==> src/rtl/postproc_pack_pkg.sv <==
`default_nettype none
// ============================================================================
// Module      : postproc_pack_pkg
// Description : Shared constants and helpers for the requantize-and-pack
//               stage: internal arithmetic width, int8 saturation bounds,
//               leaky-ReLU shift and default interface widths.
// Revision    : 1.0 - initial release
// ============================================================================
package postproc_pack_pkg;

    // All intermediate arithmetic is carried at this signed width so that
    // acc + bias + rounding term can never wrap.
    localparam int PP_W            = 34;
    localparam int LANE_W          = 8;

    localparam int PP_SAT_MAX      = 127;
    localparam int PP_SAT_MIN      = -128;
    localparam int PP_LEAKY_SHIFT  = 3;

    localparam int OFM_DW_DEF       = 32;
    localparam int FM_BUFFER_AW_DEF = 12;
    localparam int W_FRAME_SIZE_DEF = 16;

    localparam logic signed [PP_W-1:0] SAT_MAX_W = PP_W'(PP_SAT_MAX);
    localparam logic signed [PP_W-1:0] SAT_MIN_W = PP_W'(PP_SAT_MIN);

    // Clamp a wide signed value to int8 and return its two's-complement byte.
    function automatic logic [LANE_W-1:0] sat8(input logic signed [PP_W-1:0] v);
        logic [LANE_W-1:0] res;
        if (v > SAT_MAX_W) begin
            res = LANE_W'(PP_SAT_MAX);
        end else if (v < SAT_MIN_W) begin
            res = LANE_W'(PP_SAT_MIN);
        end else begin
            res = v[LANE_W-1:0];
        end
        return res;
    endfunction

endpackage
`default_nettype wire

==> src/rtl/pp_requant.sv <==
`default_nettype none
// ============================================================================
// Module      : pp_requant
// Description : Three-stage requantization pipeline with valid/last sideband.
//               S1: bias add; S2: optional leaky-ReLU and rounding offset;
//               S3: arithmetic right shift and int8 saturation.
// Ports       : clk/rstn      - clock, async active-low reset
//               clr           - synchronous flush of all stage valids
//               shift, act_en - quantization parameters (stable per layer)
//               in_*          - one accumulator value per cycle
//               out_*         - int8 result, 3 cycles after in_vld
// Revision    : 1.0 - initial release
// ============================================================================
module pp_requant
    import postproc_pack_pkg::*;
#(
    parameter int ACC_W  = 32,
    parameter int BIAS_W = 16
) (
    input  logic                clk,
    input  logic                rstn,
    input  logic                clr,
    input  logic [4:0]          shift,
    input  logic                act_en,
    input  logic                in_vld,
    input  logic [ACC_W-1:0]    in_data,
    input  logic [BIAS_W-1:0]   in_bias,
    input  logic                in_last,
    output logic                out_vld,
    output logic [LANE_W-1:0]   out_data,
    output logic                out_last
);

    logic signed [PP_W-1:0] s1_sum;
    logic                   s1_vld, s1_last;
    logic signed [PP_W-1:0] s2_t;
    logic                   s2_vld, s2_last;

    logic signed [PP_W-1:0] acc_ext, bias_ext, act_val, rnd_val, shr_val;

    assign acc_ext  = {{(PP_W-ACC_W){in_data[ACC_W-1]}}, in_data};
    assign bias_ext = {{(PP_W-BIAS_W){in_bias[BIAS_W-1]}}, in_bias};

    // Leaky slope of 1/8 on negatives; >>> floors toward minus infinity.
    assign act_val  = (act_en && s1_sum[PP_W-1]) ? (s1_sum >>> PP_LEAKY_SHIFT) : s1_sum;
    // Round-half-up: add half an LSB of the post-shift result.
    assign rnd_val  = (shift != 5'd0) ? ({{(PP_W-1){1'b0}}, 1'b1} << (shift - 5'd1)) : '0;
    assign shr_val  = s2_t >>> shift;

    always_ff @(posedge clk or negedge rstn) begin
        if (!rstn) begin
            s1_sum   <= '0;
            s1_vld   <= 1'b0;
            s1_last  <= 1'b0;
            s2_t     <= '0;
            s2_vld   <= 1'b0;
            s2_last  <= 1'b0;
            out_data <= '0;
            out_vld  <= 1'b0;
            out_last <= 1'b0;
        end else begin
            s1_sum   <= acc_ext + bias_ext;
            s1_last  <= in_last;
            s2_t     <= act_val + rnd_val;
            s2_last  <= s1_last;
            out_data <= sat8(shr_val);
            out_last <= s2_last;
            if (clr) begin
                s1_vld  <= 1'b0;
                s2_vld  <= 1'b0;
                out_vld <= 1'b0;
            end else begin
                s1_vld  <= in_vld;
                s2_vld  <= s1_vld;
                out_vld <= s2_vld;
            end
        end
    end

endmodule
`default_nettype wire

==> src/rtl/postproc_pack.sv <==
`default_nettype none
// ============================================================================
// Module      : postproc_pack
// Description : Requantize-and-pack stage. Bias add, optional leaky-ReLU,
//               round/shift/saturate to int8, then packs four results per
//               32-bit word for the route buffer / OFM write path.
// Ports       : clk/rstn            - clock, async active-low reset
//               q_layer_start       - pulse: flush pipeline, counters, done
//               q_frame_size        - words in the layer (>=1)
//               q_shift, q_act_en   - quantization parameters
//               acc_vld/data/bias/last - accumulator input stream
//               pp_data_vld/data/addr  - packed word output (pulse)
//               pp_done             - level, set with the final word
// Revision    : 1.0 - initial release
// ============================================================================
module postproc_pack
    import postproc_pack_pkg::*;
#(
    parameter int ACC_W        = 32,
    parameter int BIAS_W       = 16,
    parameter int OFM_DW       = OFM_DW_DEF,
    parameter int OFM_AW       = FM_BUFFER_AW_DEF,
    parameter int W_FRAME_SIZE = W_FRAME_SIZE_DEF
) (
    input  logic                    clk,
    input  logic                    rstn,
    input  logic                    q_layer_start,
    input  logic [W_FRAME_SIZE-1:0] q_frame_size,
    input  logic [4:0]              q_shift,
    input  logic                    q_act_en,
    input  logic                    acc_vld,
    input  logic [ACC_W-1:0]        acc_data,
    input  logic [BIAS_W-1:0]       acc_bias,
    input  logic                    acc_last,
    output logic                    pp_data_vld,
    output logic [OFM_DW-1:0]       pp_data,
    output logic [OFM_AW-1:0]       pp_addr,
    output logic                    pp_done
);

    logic                    in_vld;
    logic                    rq_vld, rq_last;
    logic [LANE_W-1:0]       rq_data;

    logic [OFM_DW-1:0]       lane_reg;
    logic [1:0]              lane_cnt;
    logic [OFM_AW-1:0]       word_cnt;
    logic [W_FRAME_SIZE-1:0] frame_cnt;
    logic [W_FRAME_SIZE-1:0] frame_next;
    logic [OFM_DW-1:0]       word_next;
    logic                    take, emit;

    // Inputs are dropped while done and in the cycle of a layer restart.
    assign in_vld = acc_vld & ~pp_done & ~q_layer_start;

    pp_requant #(
        .ACC_W  (ACC_W),
        .BIAS_W (BIAS_W)
    ) u_requant (
        .clk      (clk),
        .rstn     (rstn),
        .clr      (q_layer_start),
        .shift    (q_shift),
        .act_en   (q_act_en),
        .in_vld   (in_vld),
        .in_data  (acc_data),
        .in_bias  (acc_bias),
        .in_last  (acc_last),
        .out_vld  (rq_vld),
        .out_data (rq_data),
        .out_last (rq_last)
    );

    // Results still in flight when done rises are discarded.
    assign take       = rq_vld & ~pp_done;
    assign emit       = take & ((lane_cnt == 2'd3) | rq_last);
    assign frame_next = frame_cnt + 1'b1;

    // Lane register is zeroed after every emission, so lanes above the
    // current one already read 0 on a last-flushed word.
    always_comb begin
        word_next = lane_reg;
        word_next[{lane_cnt, 3'b000} +: LANE_W] = rq_data;
    end

    always_ff @(posedge clk or negedge rstn) begin
        if (!rstn) begin
            lane_reg    <= '0;
            lane_cnt    <= '0;
            word_cnt    <= '0;
            frame_cnt   <= '0;
            pp_data_vld <= 1'b0;
            pp_data     <= '0;
            pp_addr     <= '0;
            pp_done     <= 1'b0;
        end else if (q_layer_start) begin
            lane_reg    <= '0;
            lane_cnt    <= '0;
            word_cnt    <= '0;
            frame_cnt   <= '0;
            pp_data_vld <= 1'b0;
            pp_done     <= 1'b0;
        end else begin
            pp_data_vld <= 1'b0;
            if (emit) begin
                pp_data_vld <= 1'b1;
                pp_data     <= word_next;
                pp_addr     <= word_cnt;
                lane_reg    <= '0;
                lane_cnt    <= '0;
                word_cnt    <= word_cnt + 1'b1;
                frame_cnt   <= frame_next;
                if (frame_next == q_frame_size) begin
                    pp_done <= 1'b1;
                end
            end else if (take) begin
                lane_reg <= word_next;
                lane_cnt <= lane_cnt + 1'b1;
            end
        end
    end

endmodule
`default_nettype wire
==> config.mk <==
export PLATFORM = ihp-sg13g2
export DESIGN_NAME = postproc_pack
export DESIGN_NICKNAME = d
export VERILOG_FILES = /design/src/rtl/postproc_pack_pkg.sv /design/src/rtl/pp_requant.sv /design/src/rtl/postproc_pack.sv
export SDC_FILE = /design/constraint.sdc
export NUM_CORES = 1
export LEC_CHECK = 0
export BUFFER_PORTS_ARGS = -buffer_cell sg13g2_buf_4
export CAP_MARGIN = 20
export CORE_ASPECT_RATIO = 1.1
export CORE_MARGIN = 22
export CORE_UTILIZATION = 47
export DETAILED_ROUTE_END_ITERATION = 8
export PLACE_DENSITY = 0.7
export SKIP_LAST_GASP = 1
export SYNTH_ARGS = -nofsm -noshare
export SYNTH_HDL_FRONTEND = slang
export SYNTH_SLANG_ARGS = --single-unit
==> constraint.sdc <==
create_clock -name clk -period 2 [get_ports clk]
set_input_delay 0.3 -clock clk [delete_from_list [all_inputs] [get_ports clk]]
set_output_delay 0.3 -clock clk [all_outputs]
set_load 0.005 [all_outputs]
==> impl_metrics.json <==
{
  "hp-start": "acc_data[22]",
  "tightest_slew_ps": 705,
  "pwr-share-seq": 0.511,
  "power_switching_w": 0.00231,
  "core_mm2": 0.0504,
  "yosysTopAreaCellShare": 0.386,
  "synthFlopType": "dfrbpq_1",
  "yosysUniqueCellTypes": 36,
  "path_cells": "nand2_2 -> buf_8 -> buf_16 -> mux2_2 -> nand2b_1 -> a221oi_1 -> a221oi_1 -> buf_2 -> or4_1 -> nand3_1 -> buf_1 -> nand3b_1 -> a21oi_2 -> xnor2_1",
  "final_nets": 1966,
  "status": "finished with violations",
  "cp.arrival_ps": 2190,
  "dieArea_mm2": 0.0729,
  "die_w_um": 259,
  "drv_slew": 0,
  "cp_max_fo": 7,
  "netlist_instances": 1579,
  "metal3_length_um": 19200,
  "min_period_ps": 1950,
  "ys.warnings.count": 1,
  "timing.hold.ws_ps": 84.0,
  "cts_buffers": 49,
  "grt_pass1_wl_um": 74300,
  "hpwl_um": 37100,
  "synth_simple_gate_area_share": 0.212,
  "ant_nets": 0,
  "clockBufferDepth": 3,
  "ir_drop_mv": 8.89,
  "worstSkewPairLatency_ps": 380,
  "syn_area_mm2": 0.0240,
  "cts.sinks": 189,
  "grt_usage": 0.0831,
  "wirelength_um": 46500,
  "wl_per_cell_um": 24.6,
  "pwr-share-clk": 0.316,
  "metal4_length_um": 2340,
  "syn_area_per_cell_um2": 15.2,
  "dp_cells": 1831,
  "setup_viol": 0,
  "antennaDiodeCount": 0,
  "globalplace.congestion": 0.540,
  "crit_start": "u_requant.s1_sum[32]",
  "ys_ff_latch": 189,
  "crit_top_cell": "a221oi_1",
  "fill_cells": 2789,
  "yosys-top-cells-area": "dfrbpq_1 39%, mux2_1 7.3%, nor2_1 5.4%",
  "initial_core_util": 0.476,
  "wl_metal2_um": 25000,
  "critPathSlowestCell": "or4_1",
  "grt-ovfl-total": 0,
  "h-tree-depth": 5,
  "yosys-top-cells-count": "189 x dfrbpq_1, 180 x nor2_1, 138 x a21oi_1, 125 x buf_1, 96 x mux2_1",
  "syn_nets": 1654,
  "cp.required_ps": 2240,
  "largestRegisters": "u_requant.s2_t (34), u_requant.s1_sum (33)",
  "cp_top_family": "simple AND/OR/NAND/NOR gates",
  "drive_gt1_frac": 0.130,
  "final-seq-area_mm2": 0.00926,
  "tritoncts": "built",
  "crit_type": "flip-flop to flip-flop",
  "maxCapViolations": 0,
  "dr.pass1.iters": 4,
  "r2r_start": "u_requant.s1_sum[32]",
  "hold_viol": 0,
  "fin_cells": 1892,
  "multiInputGateArea_mm2": 0.0128,
  "finish.utilization": 0.564,
  "cts_root_buf": "buf_8",
  "synth_comb_area_leader": "simple AND/OR/NAND/NOR gates",
  "grt_setup_unrepaired": "true",
  "grt_pass1_vias": 11800,
  "synth-xor-area-share": 0.0774,
  "largest_register": "u_requant.s2_t",
  "syn_to_final_growth_pct": 18.4,
  "swShare": 0.205,
  "io_pins": 121,
  "io_buffers": 120,
  "cp_slowest_stage_delay_ps": 210,
  "leakagePower_nw": 1550,
  "power_w": 0.0113,
  "synth_area_leader_cell": "dfrbpq_1",
  "power_frac_comb": 0.173,
  "tap-cell-count": 0,
  "synth_compound_area_frac": 0.133,
  "ys_seq_area_frac": 0.386,
  "grt_start_max_net_pins": 17,
  "initialDrtViolationCount": 680,
  "antenna_found_initial": 0,
  "cp.buffers_inverters": 4,
  "die_h_um": 281,
  "slew_headroom": 0.719,
  "start_kind": "flip-flop",
  "rows": 62,
  "cts.clk_slew.worst_paths_ps": 30,
  "synthMuxAreaShare": 0.108,
  "powerDensity_mw_per_mm2": 397,
  "vias": 11800,
  "p_int_w": 0.00898,
  "skew_ps": 12.8,
  "fin_setup_tns_ps": 0,
  "crit_path_end_kind": "flip-flop",
  "violations": "fanout limit",
  "yosysMostFrequentCell": "dfrbpq_1",
  "via_per_inst": 6.26,
  "holdCritPathClass": "primary input to flip-flop",
  "drv_fanout": 1,
  "fmax_mhz": 513,
  "drcViolationCount": 0,
  "largest_reg_flops": 34,
  "post-route-period-util": 0.974
}
[cell families (layout without fill, tap and decap cells)]
kind of cell / count (synthesis) / in the layout
xor+xnor: 128 / 128
compound gates: 318 / 318
buf+inv: 247 / 560
flops: 189 / 189
simple gates: 579 / 579
mux: 118 / 118
[routing by layer]
layer / part of all wire / vias up / track usage
Metal1: - / 6168 / -
Metal5: 0 / - / 0
Metal4: 0.050 / 0 / 0.00502
Metal2: 0.54 / 5339 / 0.217
Metal3: 0.41 / 337 / 0.121
[power groups by stage]
stage	clock, W	combinational [W]	sequential (W)
6_report	0.00357	0.00195	0.00577
5_1_grt	0.00379	0.00215	0.00581
4_1_cts	0.00363	0.00193	0.00578
3_5_place_dp	0	0.00192	0.00582
3_3_place_gp	0	0.00188	0.00581
2_1_floorplan	0	0.00123	0.00573
[layout by cell type, fill, tap and decap left out, types with 2 or more instances in the layout]
cell	synthesis	layout
buf_2	36	28
and3_1	22	22
or2_1	16	16
mux4_1	22	22
nand2_2	2	2
buf_4	11	126
nor3_1	47	47
nand2b_1	33	33
a21oi_1	138	135
or3_1	5	5
nor4_2	2	4
or4_1	6	6
nand3b_1	8	8
buf_16	0	19
xor2_1	44	44
a221oi_1	15	15
nor4_1	15	13
dfrbpq_1	189	188
a22oi_1	53	53
and4_1	2	2
and2_1	62	60
and2_2	0	2
nand4_1	22	22
a21o_1	27	27
mux2_1	96	95
nor2_2	1	3
nand3_1	45	45
a21oi_2	6	9
nor3_2	4	4
buf_1	125	274
nor2_1	180	178
xnor2_1	84	84
nor2b_1	33	33
inv_1	62	65
nand2_1	74	74
o21ai_1	79	79
buf_8	12	46
[worst reg2reg max path: cells and delay by family (launching register included)]
kind,cells,stage delay (ps)
and+or+nand+nor,5,620
buffers and inverters,4,380
AOI/OAI and AO/OA,3,370
DFF,1,200
muxes,1,160
xor gates and xnor gates,1,100
[layout make-up]
type,count,area share
repair buffers,445,0.159
clock buffers,49,0.0529
clock inverters,3,0.000574
flip-flops and latches,189,0.326
multi-input cells,1143,0.449
inverters,63,0.0121
[worst paths after layout]
kind | to | slack (ps) | cells after the start
max reg2reg | u_requant.s2_t[30] | 50 | 14
min | u_requant.s1_sum[22] | 80 | 2
min reg2reg | u_requant.s2_last | 200 | 0
min in group asynchronous | u_requant.s2_t[18] | 300 | 2
max in group asynchronous | pp_data[7] | 1230 | 4
max | u_requant.s2_t[30] | 50 | 14
[stage by stage]
step	instance area (um2)	worst slack, ps
floorplan	24000	24.1
global placement	26700	-122
detailed placement	26700	-192
CTS	28300	23.7
global route	28400	-62.9
finish	28400	51.9
[repair_timing]
| action | 4_1_cts | 5_1_grt |
|---|---|---|
| hold buffers | 1 | 0 |
| pin swaps | 1 | 21 |
| endpoints found under the setup margin | 5 | 18 |
| gates resized for setup | 0 | 19 |
| setup buffers | 1 | 8 |
| endpoints found under the hold margin | 1 | 0 |
No activity file was read; power rests on OpenSTA's default activity.
